This design was run with a modified .lib file in place of the original IHP SG13G2 PDK's. Gate delays, capacitances and power were changed (see the excerpt below), so these are not the results of the original IHP SG13G2. The PDK's .lef, .gds and wire RC files are unchanged.

==> config.mk <==
export PLATFORM = ihp-sg13g2
export DESIGN_NAME = vc_vec_mem
export DESIGN_NICKNAME = d
export VERILOG_FILES = /design/src/rtl/vc_pkg.sv /design/src/rtl/vc_vec_mem.sv
export SDC_FILE = /design/constraint.sdc
export NUM_CORES = 1
export LEC_CHECK = 0
export CELL_PAD_IN_SITES_DETAIL_PLACEMENT = 0
export CELL_PAD_IN_SITES_GLOBAL_PLACEMENT = 1
export CORE_MARGIN = 35
export CORE_UTILIZATION = 39
export CTS_BUF_LIST = sg13g2_buf_2 sg13g2_buf_4 sg13g2_buf_8
export DETAILED_ROUTE_END_ITERATION = 8
export DONT_BUFFER_PORTS = 1
export LIB_FILES = /design/modified/sg13g2_stdcell_typ_1p20V_25C.lib
export PLACE_DENSITY = 0.61
export SLEW_MARGIN = 20
export SYNTH_ARGS = -nofsm -noshare
export SYNTH_HDL_FRONTEND = slang
export SYNTH_SLANG_ARGS = --single-unit
==> constraint.sdc <==
create_clock -name clk -period 0.95 [get_ports clk]
set_clock_uncertainty 0.2 [all_clocks]
set_input_delay 0.1425 -clock clk [delete_from_list [all_inputs] [get_ports clk]]
set_output_delay 0.1425 -clock clk [all_outputs]
set_load 0.005 [all_outputs]
==> src/rtl/vc_pkg.sv <==
// ============================================================================
// Module   : vc_pkg
// Brief    : Shared state encoding and default widths for vector_checker.
// Revision : 1.0 - initial release
// ============================================================================
`default_nettype none

package vc_pkg;

  localparam int C_DATA_W  = 8;
  localparam int C_ADDR_W  = 4;
  localparam int C_TIMEOUT = 15;
  localparam int C_TIMER_W = 8;

  typedef enum logic [1:0] {
    ST_IDLE  = 2'd0,
    ST_DRIVE = 2'd1,
    ST_WAIT  = 2'd2,
    ST_DONE  = 2'd3
  } state_t;

endpackage

`default_nettype wire

==> src/rtl/vc_vec_mem.sv <==
// ============================================================================
// Module   : vc_vec_mem
// Brief    : Stimulus/expected-response table, one sync write, async read.
// Revision : 1.0 - initial release
// ============================================================================
`default_nettype none

module vc_vec_mem
  import vc_pkg::*;
#(
  parameter int DATA_W = C_DATA_W,
  parameter int ADDR_W = C_ADDR_W
) (
  input  logic              clk,
  input  logic              wr_en,
  input  logic [ADDR_W-1:0] wr_addr,
  input  logic [DATA_W-1:0] wr_stim,
  input  logic [DATA_W-1:0] wr_exp,
  input  logic [ADDR_W-1:0] rd_addr,
  output logic [DATA_W-1:0] rd_stim,
  output logic [DATA_W-1:0] rd_exp
);

  localparam int DEPTH = 2 ** ADDR_W;

  // Contents deliberately survive reset so a run can be repeated without reloading.
  logic [DATA_W-1:0] r_stim_mem [DEPTH];
  logic [DATA_W-1:0] r_exp_mem  [DEPTH];

  always_ff @(posedge clk) begin
    if (wr_en) begin
      r_stim_mem[wr_addr] <= wr_stim;
      r_exp_mem[wr_addr]  <= wr_exp;
    end
  end

  assign rd_stim = r_stim_mem[rd_addr];
  assign rd_exp  = r_exp_mem[rd_addr];

endmodule

`default_nettype wire

==> ihp-sg13g2_excerpts/config.mk <==
# From ihp-sg13g2/config.mk (excerpt)
# The design's config.mk overrides what is set with ?=.
export DONT_USE_CELLS += \
sg13g2_lgcp_1 \
sg13g2_sighold \
sg13g2_slgcp_1 \
sg13g2_dfrbp_2
export IO_PLACER_V ?= Metal2
export IO_PLACER_H ?= Metal3
export MIN_ROUTING_LAYER    ?= Metal2
export MAX_ROUTING_LAYER    ?= Metal5
==> ihp-sg13g2_excerpts/tech.lef <==
# From ihp-sg13g2/lef/sg13g2_tech.lef (excerpt)
LAYER Metal1
  TYPE ROUTING ;
  DIRECTION HORIZONTAL ;
  PITCH 0.42 ;
  WIDTH 0.16 ;
END Metal1
LAYER Metal2
  TYPE ROUTING ;
  DIRECTION VERTICAL ;
  PITCH 0.48 ;
  WIDTH 0.20 ;
END Metal2
LAYER Metal3
  TYPE ROUTING ;
  DIRECTION HORIZONTAL ;
  PITCH 0.42 ;
  WIDTH 0.20 ;
END Metal3
LAYER Metal4
  TYPE ROUTING ;
  DIRECTION VERTICAL ;
  PITCH 0.48 ;
  WIDTH 0.20 ;
END Metal4
LAYER Metal5
  TYPE ROUTING ;
  DIRECTION HORIZONTAL ;
  PITCH 0.42 ;
  WIDTH 0.20 ;
END Metal5
# From ihp-sg13g2/lef/sg13g2_stdcell.lef (excerpt)
SITE CoreSite
  CLASS CORE ;
  SIZE 0.48 BY 3.78 ;
END CoreSite
==> ihp-sg13g2_excerpts/setRC.tcl <==
# From ihp-sg13g2/setRC.tcl (excerpt)
# Resistance in kohm and capacitance in pF, per um of wire. Final timing uses extracted values instead.
set_layer_rc -layer Metal2 -resistance 2.53519E-03 -capacitance 1.69121E-04
set_layer_rc -layer Metal3 -resistance 1.54329E-03 -capacitance 1.82832E-04
set_layer_rc -layer Metal4 -resistance 6.31424E-04 -capacitance 1.66454E-04
set_layer_rc -layer Metal5 -resistance 6.84051E-04 -capacitance 8.57431E-05
set_wire_rc -signal -resistance 2.07259E-03 -capacitance 1.73072E-04
set_wire_rc -clock -resistance 2.48603E-03 -capacitance 1.44812E-04
==> ihp-sg13g2_excerpts/modified/cells.lib <==
/* modified .lib (not the original values) */
/* An excerpt, not the whole library; the values are the modified ones that the flow read. It holds,
   for a selection of cell families, the type with the most total area after synthesis (run 1). It
   also covers part of the worst setup path after synthesis (run 1). Delay tables are given for some
   arcs of that path, cut to the rows and columns near its slews and loads. Where several tables fit
   an arc's edges, the slowest sets its delay; tables that set no delay on this path are left out.
   The other tables are samples, cut to their first index points. Everything else is left out. */
/* /design/modified/sg13g2_stdcell_typ_1p20V_25C.lib (modified) */
library (sg13g2_stdcell_typ_1p20V_25C) {
  delay_model : table_lookup;
  capacitive_load_unit (1,pf);
  leakage_power_unit : "1pW";
  time_unit : "1ns";
  voltage_unit : "1V";
  nom_voltage : 1.2;
  power_lut_template (POWER_7x7ds1) {
    variable_1 : input_transition_time;
    variable_2 : total_output_net_capacitance;
  }
  lu_table_template (TIMING_DELAY_7x7ds1) {
    variable_1 : input_net_transition;
    variable_2 : total_output_net_capacitance;
  }
  power_lut_template (passive_POWER_7x1ds1) {
    variable_1 : input_transition_time;
  }
  cell (sg13g2_a22oi_1) {
    area : 10.8486;
    cell_leakage_power : 63.8779;
    pin (Y) {
      direction : "output";
      function : "!((A1*A2)+(B1*B2))";
      max_capacitance : 0.3;
      timing () {
        related_pin : "B1";
        timing_sense : negative_unate;
        timing_type : combinational;
        when : "(A1 * !A2)";
        cell_rise (TIMING_DELAY_7x7ds1) {
          index_1 ("0.0186, 0.0966, 0.174");
          index_2 ("0.001, 0.0234");
          values ( \
            "0.0347774, 0.115464", \
            "0.0534321, 0.137388", \
            "0.0661563, 0.158377" \
          );
        }
      }
    }
    pin (A1) {
      direction : "input";
      capacitance : 0.00363122;
    }
    pin (A2) {
      direction : "input";
      capacitance : 0.00362196;
    }
    pin (B1) {
      direction : "input";
      capacitance : 0.00355431;
    }
    pin (B2) {
      direction : "input";
      capacitance : 0.00352801;
    }
  }
  cell (sg13g2_and2_1) {
    area : 9.072;
    cell_leakage_power : 114.216;
    pin (X) {
      direction : "output";
      function : "(A*B)";
      max_capacitance : 0.3;
      timing () {
        related_pin : "A";
        timing_sense : positive_unate;
        timing_type : combinational;
        cell_rise (TIMING_DELAY_7x7ds1) {
          index_1 ("0.0186, 0.0966");
          index_2 ("0.001, 0.0234, 0.039");
          values ( \
            "0.0497231, 0.101311, 0.134089", \
            "0.0738654, 0.126184, 0.158904" \
          );
        }
      }
    }
    pin (A) {
      direction : "input";
      capacitance : 0.00233916;
    }
    pin (B) {
      direction : "input";
      capacitance : 0.00233323;
    }
  }
  cell (sg13g2_buf_16) {
    area : 45.36;
    cell_leakage_power : 845.088;
    pin (X) {
      direction : "output";
      function : "A";
      max_capacitance : 4.8;
      internal_power () {
        related_pin : "A";
        rise_power (POWER_7x7ds1) {
          index_1 ("0.0186, 0.0966, 0.174");
          index_2 ("0.001, 0.3744, 0.624");
          values ( \
            "0.135508, 0.150798, 0.151817", \
            "0.133377, 0.14399, 0.147512", \
            "0.135548, 0.141664, 0.142718" \
          );
        }
      }
    }
    pin (A) {
      direction : "input";
      capacitance : 0.0206304;
    }
  }
  cell (sg13g2_buf_4) {
    area : 14.5152;
    pin (X) {
      direction : "output";
      function : "A";
      max_capacitance : 1.2;
      timing () {
        related_pin : "A";
        timing_sense : positive_unate;
        timing_type : combinational;
        cell_rise (TIMING_DELAY_7x7ds1) {
          index_1 ("0.0186, 0.0966, 0.174");
          index_2 ("0.0936, 0.156");
          values ( \
            "0.0893479, 0.116201", \
            "0.115506, 0.14222", \
            "0.135014, 0.161624" \
          );
        }
      }
    }
    pin (A) {
      direction : "input";
      capacitance : 0.0044796;
    }
  }
  cell (sg13g2_buf_8) {
    area : 23.5872;
    pin (X) {
      direction : "output";
      function : "A";
      max_capacitance : 2.4;
      timing () {
        related_pin : "A";
        timing_sense : positive_unate;
        timing_type : combinational;
        cell_rise (TIMING_DELAY_7x7ds1) {
          index_1 ("0.0186, 0.0966, 0.174");
          index_2 ("0.001, 0.1872");
          values ( \
            "0.0340809, 0.0785137", \
            "0.0571439, 0.102294", \
            "0.0721484, 0.118496" \
          );
        }
      }
    }
    pin (A) {
      direction : "input";
      capacitance : 0.0103646;
    }
  }
  cell (sg13g2_dfrbpq_1) {
    area : 48.9888;
    cell_leakage_power : 372.677;
    pin (Q) {
      direction : "output";
      function : "IQ";
      max_capacitance : 0.3;
      timing () {
        related_pin : "CLK";
        timing_sense : non_unate;
        timing_type : rising_edge;
        cell_rise (TIMING_DELAY_7x7ds1) {
          index_1 ("0.0186, 0.0966");
          index_2 ("0.001, 0.0234, 0.039");
          values ( \
            "0.12505, 0.177245, 0.211898", \
            "0.155106, 0.207762, 0.242507" \
          );
        }
      }
    }
    pin (CLK) {
      direction : "input";
      capacitance : 0.00332362;
      internal_power () {
        rise_power (passive_POWER_7x1ds1) {
          index_1 ("0.0186, 0.0966");
          values ( \
            "0.019111, 0.0184427" \
          );
        }
      }
    }
    pin (D) {
      direction : "input";
      capacitance : 0.00170354;
    }
    pin (RESET_B) {
      direction : "input";
      capacitance : 0.00610399;
    }
    ff (IQ,IQN) {
      clear : "RESET_B'";
      clocked_on : "CLK";
      next_state : "D";
    }
  }
  cell (sg13g2_mux2_1) {
    area : 18.144;
    cell_leakage_power : 204.461;
    pin (X) {
      direction : "output";
      function : "(!S*A0)+(S*A1)";
      max_capacitance : 0.3;
      internal_power () {
        related_pin : "S";
        rise_power (POWER_7x7ds1) {
          index_1 ("0.0186, 0.0966");
          index_2 ("0.001, 0.0234");
          values ( \
            "0.00962138, 0.0100248", \
            "0.00952456, 0.00990753" \
          );
        }
      }
    }
    pin (A0) {
      direction : "input";
      capacitance : 0.0030308;
    }
    pin (A1) {
      direction : "input";
      capacitance : 0.00314422;
    }
    pin (S) {
      direction : "input";
      capacitance : 0.00550484;
    }
  }
  cell (sg13g2_mux4_1) {
    area : 38.1024;
    pin (X) {
      direction : "output";
      function : "(A0*(!S0*!S1))+(A1*(S0*!S1))+(A2*(!S0*S1))+(A3*(S0*S1))";
      max_capacitance : 0.3;
      timing () {
        related_pin : "S0";
        timing_sense : negative_unate;
        timing_type : combinational;
        when : "(A2 * !A3 * S1)";
        cell_fall (TIMING_DELAY_7x7ds1) {
          index_1 ("0.0186, 0.0966, 0.174");
          index_2 ("0.001, 0.0234");
          values ( \
            "0.202628, 0.28681", \
            "0.243805, 0.32784", \
            "0.270072, 0.354016" \
          );
        }
      }
    }
    pin (A0) {
      direction : "input";
      capacitance : 0.00303282;
    }
    pin (A1) {
      direction : "input";
      capacitance : 0.00300812;
    }
    pin (A2) {
      direction : "input";
      capacitance : 0.00303134;
    }
    pin (A3) {
      direction : "input";
      capacitance : 0.00309866;
    }
    pin (S0) {
      direction : "input";
      capacitance : 0.00899117;
    }
    pin (S1) {
      direction : "input";
      capacitance : 0.00546967;
    }
  }
  cell (sg13g2_nand2_1) {
    area : 7.2576;
    cell_leakage_power : 54.4346;
    pin (Y) {
      direction : "output";
      function : "!(A*B)";
      max_capacitance : 0.3;
      timing () {
        related_pin : "B";
        timing_sense : negative_unate;
        timing_type : combinational;
        cell_fall (TIMING_DELAY_7x7ds1) {
          index_1 ("0.0186, 0.0966");
          index_2 ("0.001, 0.0234");
          values ( \
            "0.0227896, 0.0833138", \
            "0.0388014, 0.107289" \
          );
        }
      }
    }
    pin (A) {
      direction : "input";
      capacitance : 0.00314566;
    }
    pin (B) {
      direction : "input";
      capacitance : 0.00324615;
    }
  }
  cell (sg13g2_nor2_1) {
    area : 7.2576;
    cell_leakage_power : 48.9249;
    pin (Y) {
      direction : "output";
      function : "!(A+B)";
      max_capacitance : 0.3;
      timing () {
        related_pin : "A";
        timing_sense : negative_unate;
        timing_type : combinational;
        cell_rise (TIMING_DELAY_7x7ds1) {
          index_1 ("0.0186, 0.0966");
          index_2 ("0.001, 0.0234, 0.039");
          values ( \
            "0.0276856, 0.114125, 0.173379", \
            "0.043303, 0.134666, 0.19412" \
          );
        }
      }
    }
    pin (A) {
      direction : "input";
      capacitance : 0.00279743;
    }
    pin (B) {
      direction : "input";
      capacitance : 0.00268554;
    }
  }
  cell (sg13g2_tiehi) {
    area : 7.2576;
    cell_leakage_power : 48.1949;
    pin (L_HI) {
      direction : "output";
      function : "1";
    }
  }
}
Results with the modified .lib:
=== The excerpt's cells in the synthesized netlist (run 1) ===
{| class="wikitable"
|+ Instances and area
! cell type !! count !! area of all instances (um2)
|-
| dfrbpq_1 || 256 || 12541.1
|-
| mux2_1 || 225 || 4082.4
|-
| mux4_1 || 64 || 2438.6
|-
| buf_16 || 12 || 544.3
|-
| a22oi_1 || 32 || 347.2
|-
| buf_4 || 20 || 290.3
|-
| buf_8 || 12 || 283.0
|-
| nand2_1 || 17 || 123.4
|-
| nor2_1 || 10 || 72.6
|-
| and2_1 || 1 || 9.1
|-
| tiehi || 1 || 7.3
|-
| other types (11) || 88 || 1112.2
|-
| all cells || 738 || 21851.4
|}

=== Slew, load and delay along the worst setup path after synthesis (run 1) ===
Ideal clock, no wire load.

* Path type: input-to-output
* Input arrival: 0.1425 ns

{| class="wikitable"
|+ Arcs
! cell type !! timing arc !! edges !! slew at the input (ns) !! output load (pF) !! cell delay (ns) !! output arrival (ns)
|-
| buf_8 || A to X || rise to rise || 0.0000 || 0.0887 || 0.0494 || 0.1919
|-
| buf_4 || A to X || rise to rise || 0.0343 || 0.1072 || 0.1004 || 0.2924
|-
| mux4_1 || S0 to X || rise to fall || 0.0736 || 0.0034 || 0.2406 || 0.5330
|-
| a22oi_1 || B1 to Y || fall to rise || 0.0414 || 0.0034 || 0.0489 || 0.5819
|-
| nand2_1 || B to Y || rise to fall || 0.0437 || 0.0050 || 0.0392 || 0.6211
|}

* Data arrival time: 0.6211 ns
* Data required time: 0.6075 ns
* Slack: -0.0136 ns

Results with the modified .lib:
==> results of run 1 <==
==> worst min-delay path by stage <==
stage / startpoint / endpoint / slack, ns / depth (start not counted)
2_1_floorplan: r_exp_mem[6][5]$_DFFE_PP_ / r_exp_mem[6][5]$_DFFE_PP_ / 0.06 / 1
3_3_place_gp: r_stim_mem[5][4]$_DFFE_PP_ / r_stim_mem[5][4]$_DFFE_PP_ / 0.07 / 1
3_5_place_dp: r_stim_mem[10][7]$_DFFE_PP_ / r_stim_mem[10][7]$_DFFE_PP_ / 0.07 / 1
4_1_cts: wr_addr[0] / r_exp_mem[0][3]$_DFFE_PP_ / -0.002 / 3
5_1_grt: wr_addr[3] / r_exp_mem[1][4]$_DFFE_PP_ / 0.005 / 3
6_report: wr_addr[0] / r_stim_mem[12][4]$_DFFE_PP_ / 0.01 / 3
==> final cells by class <==
type | instances | area (um2)
clock buffers | 41 | 967
fillers | 3038 | 29400
multi-input cells | 395 | 7930
flip-flops and latches | 256 | 12500
tie cells | 256 | 1860
repair buffers | 133 | 1840
==> layer usage <==
metal	track usage (%)	vias up	part of all wire [%]	wire (um)
Metal5	0	-	0.032	13
Metal4	0.144	2	1.3	515
Metal3	9.36	33	46	18800
Metal2	13.1	2889	53	21500
Metal1	-	3439	-	-
==> flip-flops by register name (all words and copies together), names as in the netlist <==
name and count:
r_stim_mem 128, r_exp_mem 128
==> kinds of logic (layout without fill, tap and decap cells) <==
kind of cell / after synthesis / count (layout) / synth area share (%)
buffers and inverters: 86 / 174 / 6.53
AND/OR/NAND/NOR: 43 / 43 / 1.79
AO/OA/AOI/OAI: 32 / 32 / 1.59
other: 1 / 256 / 0.0332
flip-flops: 256 / 256 / 57.4
multiplexers: 320 / 320 / 32.7
==> power groups by stage <==
| stage | Clock [mW] | Sequential (mW) | Combinational, mW |
|---|---|---|---|
| 2_1_floorplan | 0 | 31.5 | 2.92 |
| 3_3_place_gp | 0 | 31.8 | 3.19 |
| 3_5_place_dp | 0 | 31.8 | 3.21 |
| 4_1_cts | 9.12 | 31.6 | 3.51 |
| 5_1_grt | 9.47 | 31.8 | 3.79 |
| 6_report | 9.01 | 31.6 | 3.48 |
==> timing repair <==
| action | CTS | global route |
|---|---|---|
| setup endpoints to repair | 16 | 16 |
| setup buffers | 1 | 0 |
| gates cloned | 0 | 0 |
| hold endpoints to repair | 256 | 0 |
| resized for setup | 15 | 0 |
| pin swaps | 27 | 16 |
| hold buffers | 20 | 0 |
==> synthesized netlist by cell type <==
master	count	area, um2
mux2_1	225	4080
buf_4	20	290
mux2_2	31	619
buf_16	12	544
nor2_1	10	72.6
buf_2	2	18.1
nand3b_1	2	25.4
nand3_1	1	9.07
nor3_1	2	18.1
buf_8	12	283
nor2b_1	2	18.1
nand2_1	17	123
dfrbpq_1	256	12500
nor4_1	1	10.9
a22oi_1	32	347
buf_1	40	290
mux4_1	64	2440
and2_1	1	9.07
nor3_2	4	65.3
nand2b_1	1	9.07
nand2b_2	2	29.0
tiehi	1	7.26
==> cell usage in the layout (no fill, tap or decap) <==
cell type / Yosys / final
dlygate4sd3_1: 0 / 20
nand2_1: 17 / 2
nor2b_1: 2 / 2
nand2_2: 0 / 15
mux2_2: 31 / 31
nand3b_1: 2 / 2
nand3_1: 1 / 1
tiehi: 1 / 256
nor4_1: 1 / 1
a22oi_1: 32 / 32
buf_8: 12 / 70
mux4_1: 64 / 64
buf_4: 20 / 15
nor3_1: 2 / 2
dfrbpq_1: 256 / 256
buf_1: 40 / 50
buf_16: 12 / 2
buf_2: 2 / 17
nand2b_1: 1 / 1
mux2_1: 225 / 225
nand2b_2: 2 / 2
nor2_1: 10 / 10
nor3_2: 4 / 4
and2_1: 1 / 1
==> run metrics, run 1 <==
DP HPWL=about 27 mm; Reg2Reg Setup Slack=between 0.3 and 0.4 ns; Top Family by Delay on Critical Path=multiplexers; initial antenna violation count=1; synthesis-stage register bit count=approximately 260; DR iter-0 viols=about 250; critical path endpoint category=output port; die width=~310 um; Initial DRT Pass Iterations=4; worst setup path startpoint=r_exp_mem[7][1]$_DFFE_PP_; TritonCTS Buffers=about 40; P_leak=around 1600 nW; Synth warnings=1; max-fanout violation count=0; drt drc=0; Area after DPL=0.0236 mm2; Clock Sinks=about 260; reg2reg end=r_exp_mem[6][6]$_DFFE_PP_; hold slack=~0.010 ns; Hold Path Class=input port to register; status=finished, violations left; worst path bufs/invs=1; Seq/Total Area, Yosys=a little under three fifths; clock edge transition at the registers on the reported setup and hold paths=~0.02 ns; critical path depth in cells=4; clock power share=roughly a fifth; post-route insts no fill=approximately 1100; fin. max-slew vios=0; Die H=just over 300 um; fin crit share=113%; P per Cell Area=between 1500 and 2000 mW/mm2; Skew-Pair Late Insertion Delay=0.17 ns; CP max FO=2; ant diodes=0; Layout area overhead=15.0%; share of cells above drive strength 1=14.4%; Rel. slew slack=~93%; Cell Area, Synth=~0.022 mm2; Synth cell types=22; Sequential Power Share=71.7%; clk root buf=buf_8; post-layout minimum cycle time=~1.1 ns; final instance area=0.0251 mm2; vias in the first global route=approximately 7200; CP Data Arrival Time=approximately 0.73 ns; unrepaired setup endpoints after global routing=yes; DP Cell Count=roughly 990; WP data required=between 0.6 and 0.7 ns; reg2reg path depth=1; Pwr Total=between 40 and 50 mW; initial cell density of the core=40.0%; H-tree Lvls=3; Critical-path top delay cell=mux4_1; max cap viols=0; port bufs=0; Setup CP Type=register to output port; routed vias=around 6400; core box area=between 0.05 and 0.06 mm2; failing checks=negative setup slack; total grt overflow=0; first-pass GRT wire length=58.2 mm; switching power=roughly 5.0 mW; instance count of the mapped netlist=about 740; die area=roughly 0.094 mm2; CP max stage delay=around 0.21 ns; IR drop worst, VDD=~11 mV; Critical Path Source Type=register; Detailed Route WL=about 40 mm; Fmax=slightly above 0.9 GHz; setup TNS=-0.973 ns; largest net degree at the start of global routing=65; combinational power share=roughly 8%; worst path cell trace=mux4_1, a22oi_1, nand2_2, buf_4; Pint=roughly 40 mW; Synth Area per Inst=29.6 um2; nets@finish=1109; vias per cell=5.89; WL/cell=~38 um; dpl ws=-0.301 ns; CTS tree=built; worst slew pin tran=0.175 ns; Final ANT Viol Nets=0; Ports=42; clk buf depth=3; GP Congestion=approximately 0.47; Rows=61; r2r startpoint=r_exp_mem[6][6]$_DFFE_PP_; Setup violations, final=16; Final WS setup=-0.122 ns; final hold vios=0; utilization after layout=46.1%; Sw Share=11.2%; Critical Path Sink=rd_exp[1]; gr usage total=~5.6%; well-tap cell count=0
Note: power is estimated with default switching activity, not from simulation.
==> inputs of run 2 (changes only) <==
CORE_UTILIZATION = 50   (was 39)
CTS_CLUSTER_DIAMETER = 60   (was unset)
PLACE_DENSITY = 0.76   (was 0.61)
Results with the modified .lib:
==> run 2 against run 1 <==
First-iteration DRC count grew 10%; via count grew 2.6%; worst hold slack gained 0.014 ns; design area grew 1.3%; the flow still finishes with violations (negative setup slack); fmax grew 1.4%.
==> run metrics, run 2 (synthesis results as in run 1) <==
Setup violations, final=16; fin. max-slew vios=0; gr usage total=approximately 6.3%; Initial DRT Pass Iterations=4; status=finished, violations left; Storage cell area=approximately 0.013 mm2; Pwr Total=approximately 46 mW; dpl ws=-0.202 ns; critical path endpoint category=output port; utilization after layout=59.7%; DP Cell Count=985; commonest non-fill, non-tap cell in the layout=tiehi; Critical Path Source Type=register; total grt overflow=0; hold_sp=wr_addr[3]; r2r startpoint=r_stim_mem[7][7]$_DFFE_PP_; drt drc=0; final instance area=around 0.025 mm2; die width=about 280 um; first-pass GRT wire length=55.3 mm; hold slack=approximately 0.024 ns; max cap viols=0; ant diodes=0; clock edge transition at the registers on the reported setup and hold paths=around 0.02 ns; Layout area overhead=16.5%; Reg2Reg Setup Slack=around 0.35 ns; initial cell density of the core=between 50% and 60%; DR iter-0 viols=271; share of cells above drive strength 1=~16%; Clock Sinks=around 260; Skew-Pair Late Insertion Delay=~0.17 ns; final hold vios=0; worst slew pin tran=approximately 0.17 ns; Final ANT Viol Nets=0; post-layout minimum cycle time=between 1 and 1.5 ns; TritonCTS Buffers=43; Hold Path Class=input port to register; Final WS setup=-0.107 ns; WP data required=0.61 ns; port bufs=0; core box area=approximately 0.043 mm2; setup TNS=-0.928 ns; Rows=54; initial antenna violation count=1; die area=between 0.07 and 0.08 mm2; vias in the first global route=slightly above 7000; Area after DPL=roughly 0.024 mm2; H-tree Lvls=3; Ports=42; Critical Path Sink=rd_stim[6]; worst setup path startpoint=r_stim_mem[5][6]$_DFFE_PP_; IR drop worst, VDD=~17 mV; Rel. slew slack=between 90 and 100%; routed vias=around 6500; Largest regs=r_exp_mem: 128 flops, r_stim_mem: 128 flops; failing checks=negative setup slack; P per Cell Area=roughly 1800 mW/mm2; Detailed Route WL=between 30 and 40 mm; clk root buf=buf_8; unrepaired setup endpoints after global routing=yes; CTS tree=built; most frequent cells in the layout=tiehi (256), dfrbpq_1 (252), mux2_1 (225); CP Data Arrival Time=0.71 ns; reg2reg end=r_stim_mem[7][7]$_DFFE_PP_; reg2reg path depth=2; FILL cells=~2000; DP HPWL=between 20 and 30 mm; nets@finish=1112; post-route insts no fill=approximately 1100; Fmax=0.946 GHz; vias per cell=between 5 and 6; CP max FO=2; Setup CP Type=register to output port; largest net degree at the start of global routing=65; fin crit share=111%; GP Congestion=roughly 0.47; max-fanout violation count=0; Die H=about 280 um; P_leak=1020 nW; well-tap cell count=0; footprint of the multi-input gates=slightly below 0.008 mm2; WL/cell=between 30 and 40 um; clk buf depth=3
run 2: what timing repair did:
| item | 4_1_cts | 5_1_grt |
|---|---|---|
| hold buffers | 20 | 0 |
| pin swaps | 25 | 21 |
| setup endpoints to repair | 16 | 38 |
| resized for setup | 15 | 7 |
| endpoints found under the hold margin | 256 | 0 |
| setup buffers | 3 | 0 |
run 2: how the worst min path moves through the flow:
stage	endpoint	slack, ns	depth (start not counted)
5_1_grt	r_exp_mem[10][2]$_DFFE_PP_	0.01	4
2_1_floorplan	r_exp_mem[6][5]$_DFFE_PP_	0.06	1
3_3_place_gp	r_exp_mem[10][1]$_DFFE_PP_	0.07	1
3_5_place_dp	r_exp_mem[10][1]$_DFFE_PP_	0.07	1
4_1_cts	r_exp_mem[10][2]$_DFFE_PP_	0.006	4
6_report	r_exp_mem[10][2]$_DFFE_PP_	0.02	4
run 2: layer usage:
metal   up-vias  wire (um)  global-route usage (%)
Metal2     3023      21000                    15.3
Metal1     3465          -                       -
Metal4        2        324                  0.0110
Metal5        -         14                       0
Metal3       38      17200                    10.4
run 2: power by group:
part           internal [mW]  switching [mW]
Combinational           2.47            1.03
Clock                   7.31            3.25
Sequential              30.8           0.885
Total                   40.6            5.17
run 2: final cells by class:
class,instances,share of cell area (%)
tie,256,7.30
clock inverter,4,0.200
clock buffer,53,4.68
multi-input combinational,395,31.2
sequential,256,49.3
timing repair buffer,134,7.33
run 2: critical path, cell delays in order (launching register included):
cell and delay, ns:
dfrbpq_1 0.14, mux4_1 0.20, a22oi_1 0.08, nand2_2 0.07, buf_4 0.05
==> inputs of run 3 (changes only) <==
CORE_ASPECT_RATIO = 0.9   (was unset)
Results with the modified .lib:
==> run 3 against run 2 <==
The run still ends with negative setup slack unresolved; register-to-register slack improved by 0.02 ns; sequential power barely moved; critical endpoint is now rd_exp[2]; die area is essentially flat; worst hold slack about the same; largest power group unchanged.
==> run metrics, run 3 (synthesis results as in run 1) <==
share of cells above drive strength 1=approximately 16%; dpl ws=-0.186 ns; post-route insts no fill=about 1100; core box area=roughly 0.042 mm2; unrepaired setup endpoints after global routing=yes; worst path cell trace=mux4_1, a22oi_1, nand2_1, buf_4; critical path endpoint category=output port; TritonCTS Buffers=between 40 and 50; Area after DPL=between 0.02 and 0.025 mm2; Layout area overhead=15.9%; GP Congestion=~0.46; final instance area=0.0253 mm2; nets@finish=1108; hold path cells=3; initial antenna violation count=1; WP data required=just over 0.6 ns; post-layout minimum cycle time=roughly 1.1 ns; die area=slightly below 0.08 mm2; CP max stage delay=roughly 0.22 ns; well-tap cell count=0; first-pass GRT wire length=between 50 and 60 mm; Initial DRT Pass Iterations=4; Die H=around 270 um; vias in the first global route=about 7000; worst slew pin tran=around 0.16 ns; FILL cells=approximately 2000; Skew-Pair Late Insertion Delay=about 0.17 ns; Detailed Route WL=between 30 and 40 mm; CP Data Arrival Time=roughly 0.73 ns; routed vias=between 6000 and 7000; Fmax=0.932 GHz; Rel. slew slack=a little over nine tenths; Critical-path top delay cell=mux4_1; reg2reg path depth=1; CP max FO=2; Clock Sinks=approximately 260; post-CTS setup buffer count=0; hold_sp=wr_addr[0]; largest net degree at the start of global routing=65; clock edge transition at the registers on the reported setup and hold paths=0.02 ns; combinational power share=7.6%; WL/cell=34.2 um; IR drop worst, VDD=~45 mV; Rows=51; P per Cell Area=between 1500 and 2000 mW/mm2; Ports=42; DP HPWL=25.6 mm; hold slack=0.0236 ns; DP Cell Count=985; setup TNS=-1.05 ns; total grt overflow=0; H-tree Lvls=3; Final WS setup=-0.123 ns; fin. max-slew vios=0; drt drc=0; initial cell density of the core=approximately 51%; Hold Path Class=input port to register; gr usage total=a little over 6%; port bufs=0; Reg2Reg Setup Slack=~0.37 ns; max-fanout violation count=0; hold endpoint=r_exp_mem[4][1]$_DFFE_PP_; Setup CP Type=register to output port; clk root buf=buf_8; CTS tree=built; clk buf depth=3; status=finished, violations left; fin crit share=113%; Critical Path Source Type=register; utilization after layout=~60%; ant diodes=0; Sequential Power Share=69.0%; Pint=between 40 and 50 mW; max cap viols=0; r2r startpoint=r_exp_mem[6][3]$_DFFE_PP_; most frequent cells in the layout=dfrbpq_1 (256), tiehi (256), mux2_1 (225); failing checks=negative setup slack; vias per cell=about 6; die width=290 um; P_leak=1020 nW; final hold vios=0; clock power share=a little under a quarter; DR iter-0 viols=roughly 190; Sw Share=between 10 and 15%; Largest regs=r_exp_mem: 128 flops, r_stim_mem: 128 flops; reg2reg end=r_exp_mem[6][3]$_DFFE_PP_; Final ANT Viol Nets=0; switching power=slightly above 5 mW; Pwr Total=between 40 and 50 mW; Setup violations, final=16
## run 3: changes by cell type in the layout (fill, tap and decap cells not counted), moves of 3 or more
cell / before / now
buf_8: 83 / 74
buf_4: 13 / 20
buf_1: 52 / 46
buf_2: 18 / 24
dfrbpq_1: 252 / 256
dfrbpq_2: 4 / 0
inv_4: 3 / 0
## run 3: area by class of cell
class	instances	area, um2	share of cell area (%)
tie	256	1860	7.33
clock inverter	1	18.1	0.0716
clock buffer	55	1240	4.89
timing repair buffer	130	1750	6.90
sequential	256	12500	49.5
multi-input combinational	395	7930	31.3
## run 3: per-layer routing
metal | wire [um] | global-route usage [%]
Metal2 | 20000 | 14.2
Metal3 | 17100 | 10.4
Metal4 | 147 | 0
Metal5 | 14 | 0
## run 3: power groups by stage
stage,Clock (mW),Sequential [mW],Combinational [mW]
floorplan,0,31.5,2.92
global placement,0,31.8,3.15
detailed placement,0,31.8,3.18
CTS,10.8,31.7,3.46
global route,11.2,31.8,3.77
finish,10.7,31.6,3.48
## run 3: worst max-delay path by stage
stage	from	cells past startpoint	endpoint	slack [ns]
2_1_floorplan	rd_addr[2]	5	rd_stim[5]	0.02
3_5_place_dp	rd_addr[2]	4	rd_exp[2]	-0.19
5_1_grt	rd_addr[2]	4	rd_exp[3]	-0.47
6_report	r_exp_mem[7][2]$_DFFE_PP_	4	rd_exp[2]	-0.12
3_3_place_gp	rd_addr[0]	4	rd_stim[0]	-0.21
4_1_cts	rd_addr[2]	4	rd_stim[0]	-0.19
## run 3: timing repair
item / 4_1_cts / 5_1_grt
pin swaps: 25 / 11
endpoints found under the hold margin: 256 / 0
gates cloned: 0 / 0
setup endpoints to repair: 16 / 25
hold buffers: 19 / 0
resized for setup: 14 / 2
## run 3: worst max-delay path, delay by kind of cell, from the launching register on
family | cells | cell delay (ns)
and+or+nand+nor | 1 | 0.06
buffers and inverters | 1 | 0.05
DFF | 1 | 0.14
AOI/OAI and AO/OA | 1 | 0.09
muxes | 1 | 0.22
